--- src/rtl/funct_generator_mult_arb.sv ---
// funct_generator_mult_arb
// Round-robin arbiter that shares one pipelined signed multiplier between
// N_REQ function-generator channels. The first stage computes the product and
// the remaining stages are pure delay. Results leave through a single tagged
// valid/ready port in the order the operands were accepted.
//
// Optional feature, macro FUNCT_GEN_ARB_FIXPRIO_EN:
//   defined   -> requester 0 has strict priority; requesters 1..N_REQ-1 share
//                a round-robin pointer that ranges over 1..N_REQ-1 (reset 1)
//   undefined -> plain round-robin over all requesters (pointer reset 0)
//
// Ports:
//   clk          rising-edge clock
//   rst          synchronous active-high reset
//   req_valid_i  per-requester operand valid
//   req_a_i      flattened signed operand A, requester k at [k*DATA_WIDTH +: DATA_WIDTH]
//   req_b_i      flattened signed operand B, same packing
//   req_ready_o  one-hot grant, operands taken when valid & ready
//   res_valid_o  result valid (registered)
//   res_ready_i  downstream can accept
//   res_id_o     requester index owning the result
//   res_data_o   signed 2*DATA_WIDTH product
//   busy_o       at least one pipeline stage holds a valid entry

module funct_generator_mult_arb #(
    parameter int DATA_WIDTH = 32,
    parameter int N_REQ      = 4,
    parameter int ID_WIDTH   = $clog2(N_REQ),
    parameter int MULT_LAT   = 2
) (
    input  logic                        clk,
    input  logic                        rst,
    input  logic [N_REQ-1:0]            req_valid_i,
    input  logic [N_REQ*DATA_WIDTH-1:0] req_a_i,
    input  logic [N_REQ*DATA_WIDTH-1:0] req_b_i,
    output logic [N_REQ-1:0]            req_ready_o,
    output logic                        res_valid_o,
    input  logic                        res_ready_i,
    output logic [ID_WIDTH-1:0]         res_id_o,
    output logic [2*DATA_WIDTH-1:0]     res_data_o,
    output logic                        busy_o
);

`ifdef FUNCT_GEN_ARB_FIXPRIO_EN
    localparam logic [ID_WIDTH-1:0] PTR_RESET = ID_WIDTH'(1);
`else
    localparam logic [ID_WIDTH-1:0] PTR_RESET = '0;
`endif

    logic [MULT_LAT-1:0]           r_valid;
    logic [ID_WIDTH-1:0]           r_id   [MULT_LAT];
    logic [2*DATA_WIDTH-1:0]       r_prod [MULT_LAT];
    logic [ID_WIDTH-1:0]           r_ptr;
    logic                          r_busy;

    logic [MULT_LAT-1:0]           w_adv;
    logic [MULT_LAT-1:0]           w_validNext;
    logic                          w_canAccept;
    logic [N_REQ-1:0]              w_grant;
    logic [ID_WIDTH-1:0]           w_grantId;
    logic                          w_accept;
    logic [ID_WIDTH-1:0]           w_ptrNext;
    logic signed [DATA_WIDTH-1:0]  w_a;
    logic signed [DATA_WIDTH-1:0]  w_b;
    logic signed [2*DATA_WIDTH-1:0] w_prod;

    // Advance chain from the output stage backwards: a stage may move on when
    // the stage after it moves on or is empty, which squeezes out bubbles.
    always_comb begin : advanceChain
        logic chain;
        chain = !r_valid[MULT_LAT-1] || res_ready_i;
        w_adv = '0;
        w_adv[MULT_LAT-1] = chain;
        for (int k = MULT_LAT-2; k >= 0; k--) begin
            chain    = chain || !r_valid[k+1];
            w_adv[k] = chain;
        end
        w_canAccept = w_adv[0] || !r_valid[0];
    end

    // Grant search starting at the pointer with wrap-around; only valid
    // requesters are ever granted and nothing is granted during reset.
    always_comb begin : grantSearch
        logic                found;
        logic [ID_WIDTH-1:0] cand;
        w_grant   = '0;
        w_grantId = '0;
        found     = 1'b0;
        cand      = '0;
        if (w_canAccept && !rst) begin
`ifdef FUNCT_GEN_ARB_FIXPRIO_EN
            if (req_valid_i[0]) begin
                w_grant[0] = 1'b1;
                found      = 1'b1;
            end
            for (int i = 0; i < N_REQ-1; i++) begin
                cand = ID_WIDTH'(1 + ((int'(r_ptr) - 1 + i) % (N_REQ - 1)));
                if (!found && req_valid_i[cand]) begin
                    w_grant[cand] = 1'b1;
                    w_grantId     = cand;
                    found         = 1'b1;
                end
            end
`else
            for (int i = 0; i < N_REQ; i++) begin
                cand = ID_WIDTH'((int'(r_ptr) + i) % N_REQ);
                if (!found && req_valid_i[cand]) begin
                    w_grant[cand] = 1'b1;
                    w_grantId     = cand;
                    found         = 1'b1;
                end
            end
`endif
        end
    end

    // Pointer moves just past the granted requester; a requester-0 grant in
    // fixed-priority mode leaves the round-robin pointer untouched.
    always_comb begin : pointerNext
        w_accept  = |w_grant;
        w_ptrNext = r_ptr;
`ifdef FUNCT_GEN_ARB_FIXPRIO_EN
        if (w_accept && (w_grantId != '0))
            w_ptrNext = (w_grantId == ID_WIDTH'(N_REQ-1)) ? ID_WIDTH'(1) : w_grantId + ID_WIDTH'(1);
`else
        if (w_accept)
            w_ptrNext = (w_grantId == ID_WIDTH'(N_REQ-1)) ? '0 : w_grantId + ID_WIDTH'(1);
`endif
    end

    assign w_a    = req_a_i[w_grantId*DATA_WIDTH +: DATA_WIDTH];
    assign w_b    = req_b_i[w_grantId*DATA_WIDTH +: DATA_WIDTH];
    assign w_prod = (2*DATA_WIDTH)'(w_a) * (2*DATA_WIDTH)'(w_b);

    // Stage k reloads whenever the stage before it advances; S1 reloads
    // whenever it is free, taking a bubble if nothing was granted.
    always_comb begin : validNext
        w_validNext = r_valid;
        if (w_canAccept)
            w_validNext[0] = w_accept;
        for (int k = 1; k < MULT_LAT; k++) begin
            if (w_adv[k-1])
                w_validNext[k] = r_valid[k-1];
        end
    end

    always_ff @(posedge clk) begin
        if (rst) begin
            r_valid <= '0;
            r_busy  <= 1'b0;
            r_ptr   <= PTR_RESET;
            for (int k = 0; k < MULT_LAT; k++) begin
                r_id[k]   <= '0;
                r_prod[k] <= '0;
            end
        end else begin
            r_valid <= w_validNext;
            r_busy  <= |w_validNext;
            if (w_accept)
                r_ptr <= w_ptrNext;
            if (w_canAccept) begin
                r_id[0]   <= w_grantId;
                r_prod[0] <= w_accept ? w_prod : '0;
            end
            for (int k = 1; k < MULT_LAT; k++) begin
                if (w_adv[k-1]) begin
                    r_id[k]   <= r_id[k-1];
                    r_prod[k] <= r_prod[k-1];
                end
            end
        end
    end

    assign req_ready_o = w_grant;
    assign res_valid_o = r_valid[MULT_LAT-1];
    assign res_id_o    = r_id[MULT_LAT-1];
    assign res_data_o  = r_prod[MULT_LAT-1];
    assign busy_o      = r_busy;

endmodule

--- config.mk ---
export PLATFORM = ihp-sg13g2
export DESIGN_NAME = funct_generator_mult_arb
export DESIGN_NICKNAME = d
export VERILOG_FILES = /design/src/rtl/funct_generator_mult_arb.sv
export SDC_FILE = /design/constraint.sdc
export NUM_CORES = 2
export LEC_CHECK = 0
export ABC_AREA = 1
export BUFFER_PORTS_ARGS = -buffer_cell sg13g2_buf_2
export CAP_MARGIN = 20
export CORE_MARGIN = 17
export CORE_UTILIZATION = 66
export CTS_CLUSTER_DIAMETER = 100
export DETAILED_ROUTE_END_ITERATION = 12
export PLACE_DENSITY = 0.84
export SETUP_SLACK_MARGIN = 0.5
export SLEW_MARGIN = 40
export SYNTH_ARGS = -nofsm -noshare
export SYNTH_HDL_FRONTEND = slang
export SYNTH_SLANG_ARGS = --single-unit
--- constraint.sdc ---
create_clock -name clk -period 8.5 [get_ports clk]
set_input_delay 1.7 -clock clk [delete_from_list [all_inputs] [get_ports clk]]
set_output_delay 1.7 -clock clk [all_outputs]
set_load 0.01 [all_outputs]
After elaboration in Yosys (flattened, before gate mapping):

Memory sizes are Yosys's and may differ from the RTL's.
Index checks and enable logic that the tools add are counted.

* $add $sub $neg: 4
* $mul: 1
* magnitude comparators: 8
* eq/ne operators: 1
* shifts and indexed selects: 2
* muxes and demuxes: 51
* bitwise logic cells: 7
* reduce and logical (&&, ||, !) cells: 19

Operator list (count)
* variable part select 128 x 8 -> 32 bit: 2
* 2-to-1 mux 64 bit: 3
* multiplier 32 x 32 -> 64 bit: 1
* 2-to-1 mux 4 bit: 8
* 2-to-1 mux 1 bit: 24
* 2-to-1 mux 2 bit: 8
* < comparator 2 x 3 -> 1 bit, second input constant: 4
* OR 4 bit: 3
* binary-select mux 1 bit (select 2 bit): 4
* demux 1 bit (select 2 bit): 4
* greater-or-equal comparator 2 x 1 -> 1 bit, second input constant: 4
* logical AND 1 bit: 8
* logical NOT 1 bit: 6
* adder 2 x 1 -> 2 bit, second input constant: 2
* adder 2 bit, second input constant: 2
* OR 1 bit: 4
* OR reduction 4 bit: 1
* logical OR 1 bit: 3
* == test 2 bit, second input constant: 1
* OR reduction 2 bit: 1

* register bits: 5
* RAM bits: 132
* output and inout port bits: 72
* word-level logic and storage cells: 98
* memories kept: 2

Memories
* r_prod: depth 2, bits a word 64, read ports 2, clocked after Yosys merged registers in 0, wr ports 2, RTL line 52 `logic [2*DATA_WIDTH-1:0] r_prod [MULT_LAT];`
* r_id: depth 2, bits a word 2, read ports 2, clocked after Yosys merged registers in 0, wr ports 2, RTL line 51 `logic [ID_WIDTH-1:0] r_id [MULT_LAT];`

Longest topological paths before layout:

* word-level depth: 22
* gate-level depth with buffers: 89
* gate-level depth less buffers: 81

Least setup slack after synthesis:

OpenSTA, ideal clock, no wires.

* path type: input to register
* from: input port req_valid_i[1]
* to: memory r_prod[0][63] (netlist name)
* setup time: 0.119 ns
* arrival: 7.218 ns
* data required time: 8.381 ns
* path slack: 1.163 ns
* stages on the path: 71
* path buffers: 15
* path through: inv_1 a21oi_2 nand2_1 nand2_2 nor2_2 nand2_2 a21oi_2 buf_8 nand2_2 buf_8 buf_16 buf_16 buf_16 buf_16 buf_16 buf_16 buf_16 buf_16 [... 35 more ...] nand2_2 nand2_2 nand3_1 nand2_2 nand2_2 nand2_2 nand2_2 nand2_2 nand2_2 nand2_2 nand2_2 nand2_2 nand2_2 nand2_2 nand2_1 nand2_1 nand3_1 nand2_1

RTL lines
* from (decl): RTL line 33 `input logic [N_REQ-1:0] req_valid_i,`
* to (decl): RTL line 52

==> impl_metrics.sql <==
INSERT INTO impl_metrics (metric_group, metric, value, unit) VALUES
('sta', 'final.period_utilization', '93.17', '%'),
('sta', 'report.final.slew_viol_count', '0', ''),
('hold_path', 'worst_hold_path.num_cells', '2', ''),
('critical_path', 'cp_common_cell', 'sg13g2_nand2_2', ''),
('cells_and_area', 'area.sequential', '6711', 'um^2'),
('sta', 'fmax', '126.3', 'MHz'),
('sta', 'grt_setup_unrepaired', 'yes', ''),
('placement', 'placed_cells', '9072', ''),
('global_routing', 'grt_max_degree', '17', ''),
('cells_and_area', 'final_cell_count_no_fill', '9509', ''),
('sta', 'max_slew.worst_pin.slew', '0.3929', 'ns'),
('global_routing', 'grt_pass1_vias', '51380', ''),
('cells_and_area', 'final_layout_size_suffix_gt1_share', '11.69', '%'),
('cells_and_area', 'insertedDiodeCount', '0', ''),
('logic_synthesis', 'yosys.area_share.xor_xnor', '32.59', '%'),
('critical_path', 'crit_arrival', '8.08', 'ns'),
('placement', 'place_congestion', '0.5705', ''),
('global_routing', 'grt_first_pass_wirelength', '338200', 'um'),
('global_routing', 'grt.total_usage', '16.58', '%'),
('logic_synthesis', 'synth_top_flop_cell', 'sg13g2_dfrbpq_1', ''),
('critical_path', 'setup.worst_path.start_class', 'input pin', ''),
('cells_and_area', 'most-common-layout-cells', 'sg13g2_nand2_1 (1475), sg13g2_xor2_1 (1371), sg13g2_nor2_1 (900)', ''),
('critical_path', 'timing.critical_path.fanout_max', '8', ''),
('clock_tree', 'cts-htree-levels', '5', ''),
('hold_path', 'hold_path_startpoint', 'r_prod[0][69]', ''),
('placement', 'io_buffer_count', '334', ''),
('cells_and_area', 'layout.cells.most_common', 'sg13g2_nand2_1', ''),
('clock_tree', 'cts_hold_buf', '0', ''),
('sta', 'slew-limit-headroom', '84.33', '%'),
('routing', 'detail-route-antenna-nets', '0', ''),
('global_routing', 'antenna_found_initial', '0', ''),
('clock_tree', 'clock_sink_count', '137', ''),
('placement', 'detailedPlace.worstSlack', '-0.1665', 'ns'),
('sta', 'finalWorstSetupSlack', '0.5806', 'ns'),
('logic_synthesis', 'postSynthRegisterBits', '137', ''),
('logic_synthesis', 'yosys-mux-area-fraction', '0', '%'),
('logic_synthesis', 'synth_simple_gate_area_share', '34.07', '%'),
('floorplanning', 'initial_core_util', '66.87', '%'),
('sta', 'report.final.hold_viol_count', '0', ''),
('clock_tree', 'clock_latency_at_the_later_pin_of_the_worst_skew_pair', '0.29', 'ns'),
('clock_tree', 'clock_path_buffers', '3', ''),
('critical_path', 'critPathMaxStageDelay', '0.27', 'ns'),
('logic_synthesis', 'synthTopCellsByArea', 'sg13g2_xor2_1 (21%), sg13g2_nand2_1 (12%), sg13g2_xnor2_1 (11%), sg13g2_nor2_1 (7.3%), sg13g2_dfrbpq_1 (7.2%)', ''),
('cells_and_area', 'layout-area-overhead-vs-synth', '8.729', '%'),
('floorplanning', 'die-height', '408.9', 'um'),
('clock_tree', 'cts_root_buf', 'sg13g2_buf_16', ''),
('critical_path', 'crit_path_end_kind', 'register', ''),
('routing', 'dr_total_vias', '57310', ''),
('logic_synthesis', 'main_combinational_cell_family_by_area_after_synthesis', 'simple AND/OR/NAND/NOR gates', ''),
('clock_tree', 'cts-buffers-inserted', '49', ''),
('global_routing', 'overflow', '0', ''),
('sta', 'fin_worst_skew', '0.008016', 'ns'),
('routing', 'wirelength', '230400', 'um'),
('sta', 'drv_fanout', '1', ''),
('critical_path', 'path_depth_of_the_worst_reg2reg_path', '67', ''),
('routing', 'drt_iter0_drc', '4605', ''),
('logic_synthesis', 'avgSynthCellArea', '10.72', 'um^2'),
('logic_synthesis', 'post_synth_instance_area', '92740', 'um^2'),
('clock_tree', 'cts_tree', 'built', ''),
('status', 'failed_checks', 'max-fanout violations', ''),
('floorplanning', 'i_o_pin_cnt', '335', ''),
('status', 'outcome', 'complete, but fails checks', ''),
('routing', 'via_density', '6.027', ''),
('hold_path', 'timing.hold.worst_endpoint', 'r_prod[0][69]', ''),
('critical_path', 'regToRegSetupSlack', '1.29', 'ns'),
('sta', 'finalSetupViolCount', '0', ''),
('routing', 'drc_errors', '0', ''),
('placement', 'placed_area', '93720', 'um^2'),
('floorplanning', 'core', '138700', 'um^2'),
('floorplanning', 'total_die_area', '167200', 'um^2'),
('clock_tree', 'clk_pin_slew', '0.02', 'ns');
## routing by layer
metal,track usage [%],wire (um)
Metal3,25.42,93630
Metal5,0.03660,887
Metal2,40.81,108600
Metal4,1.646,27310
## cells in the mapped netlist, types with 78 or more instances
master and instances:
sg13g2_nand2_1 1579, sg13g2_xor2_1 1371, sg13g2_nor2_1 938, sg13g2_xnor2_1 711, sg13g2_a21oi_1 648, sg13g2_inv_1 533, sg13g2_a21o_1 394, sg13g2_nand3_1 343
sg13g2_o21ai_1 305, sg13g2_and2_1 300, sg13g2_nor2b_1 294, sg13g2_nand2b_1 255, sg13g2_buf_1 180, sg13g2_buf_2 154, sg13g2_nand2_2 143, sg13g2_dfrbpq_1 137
sg13g2_buf_4 87, sg13g2_buf_8 78
## kinds of logic (layout without fill, tap and decap cells)
| group | after synthesis | count (layout) |
|---|---|---|
| buf+inv | 1099 | 1823 |
| flops | 137 | 137 |
| xor+xnor | 2082 | 2082 |
| compound gates | 1388 | 1388 |
| simple gates | 3942 | 3942 |
| other cells | 1 | 137 |
## worst max path at each step
| stage | from | endpoint | slack (ns) | cells past startpoint |
|---|---|---|---|---|
| after detailed placement | req_valid_i[0] | r_prod[0][62] | -0.17 | 67 |
| after global routing | req_valid_i[1] | r_prod[0][62] | 0.13 | 77 |
| final | req_valid_i[1] | r_prod[0][62] | 0.58 | 64 |
| after global placement | req_valid_i[1] | r_prod[0][63] | 0.1 | 68 |
| after floorplan | req_valid_i[1] | r_prod[0][63] | 1.16 | 71 |
| after CTS | req_valid_i[0] | r_prod[0][62] | 0.50 | 72 |
## per-stage QoR
step / hold slack [ns] / TNS (ns)
after floorplan: 0.2639 / 0
after global placement: 0.2780 / 0
after detailed placement: 0.2796 / -0.9456
after CTS: 0.2856 / 0
after global routing: 0.2976 / 0
final: 0.2818 / 0
## worst max-delay path: cells and delay by family
family,cells,cell delay (ns)
compound gates,5,0.59
xor+xnor,14,2.51
simple gates,30,2.01
buf+inv,15,1.28
## area by class of cell
cell class                 instances  area share (%)
sequential                       137           6.656
multi-input combinational       7412           76.10
inverter                         579           3.361
timing repair buffer            1186           10.64
tie                              137          0.9860
clock buffer                      49           2.204
clock inverter                     9         0.04858
## flip-flops by register name (all words and copies together), names as in the netlist
name / flops
r_ptr: 2
busy_o: 1
r_id: 4
r_valid: 2
r_prod: 128
## what timing repair did
item / 4_1_cts / 5_1_grt
endpoints found under the setup margin: 19 / 30
resized for setup: 23 / 466
pin swaps: 14 / 369
setup buffers: 20 / 359
Power is left out: the tool's default activity adds up to more than one toggle a clock period on the data nets, which glitch-free logic cannot reach.
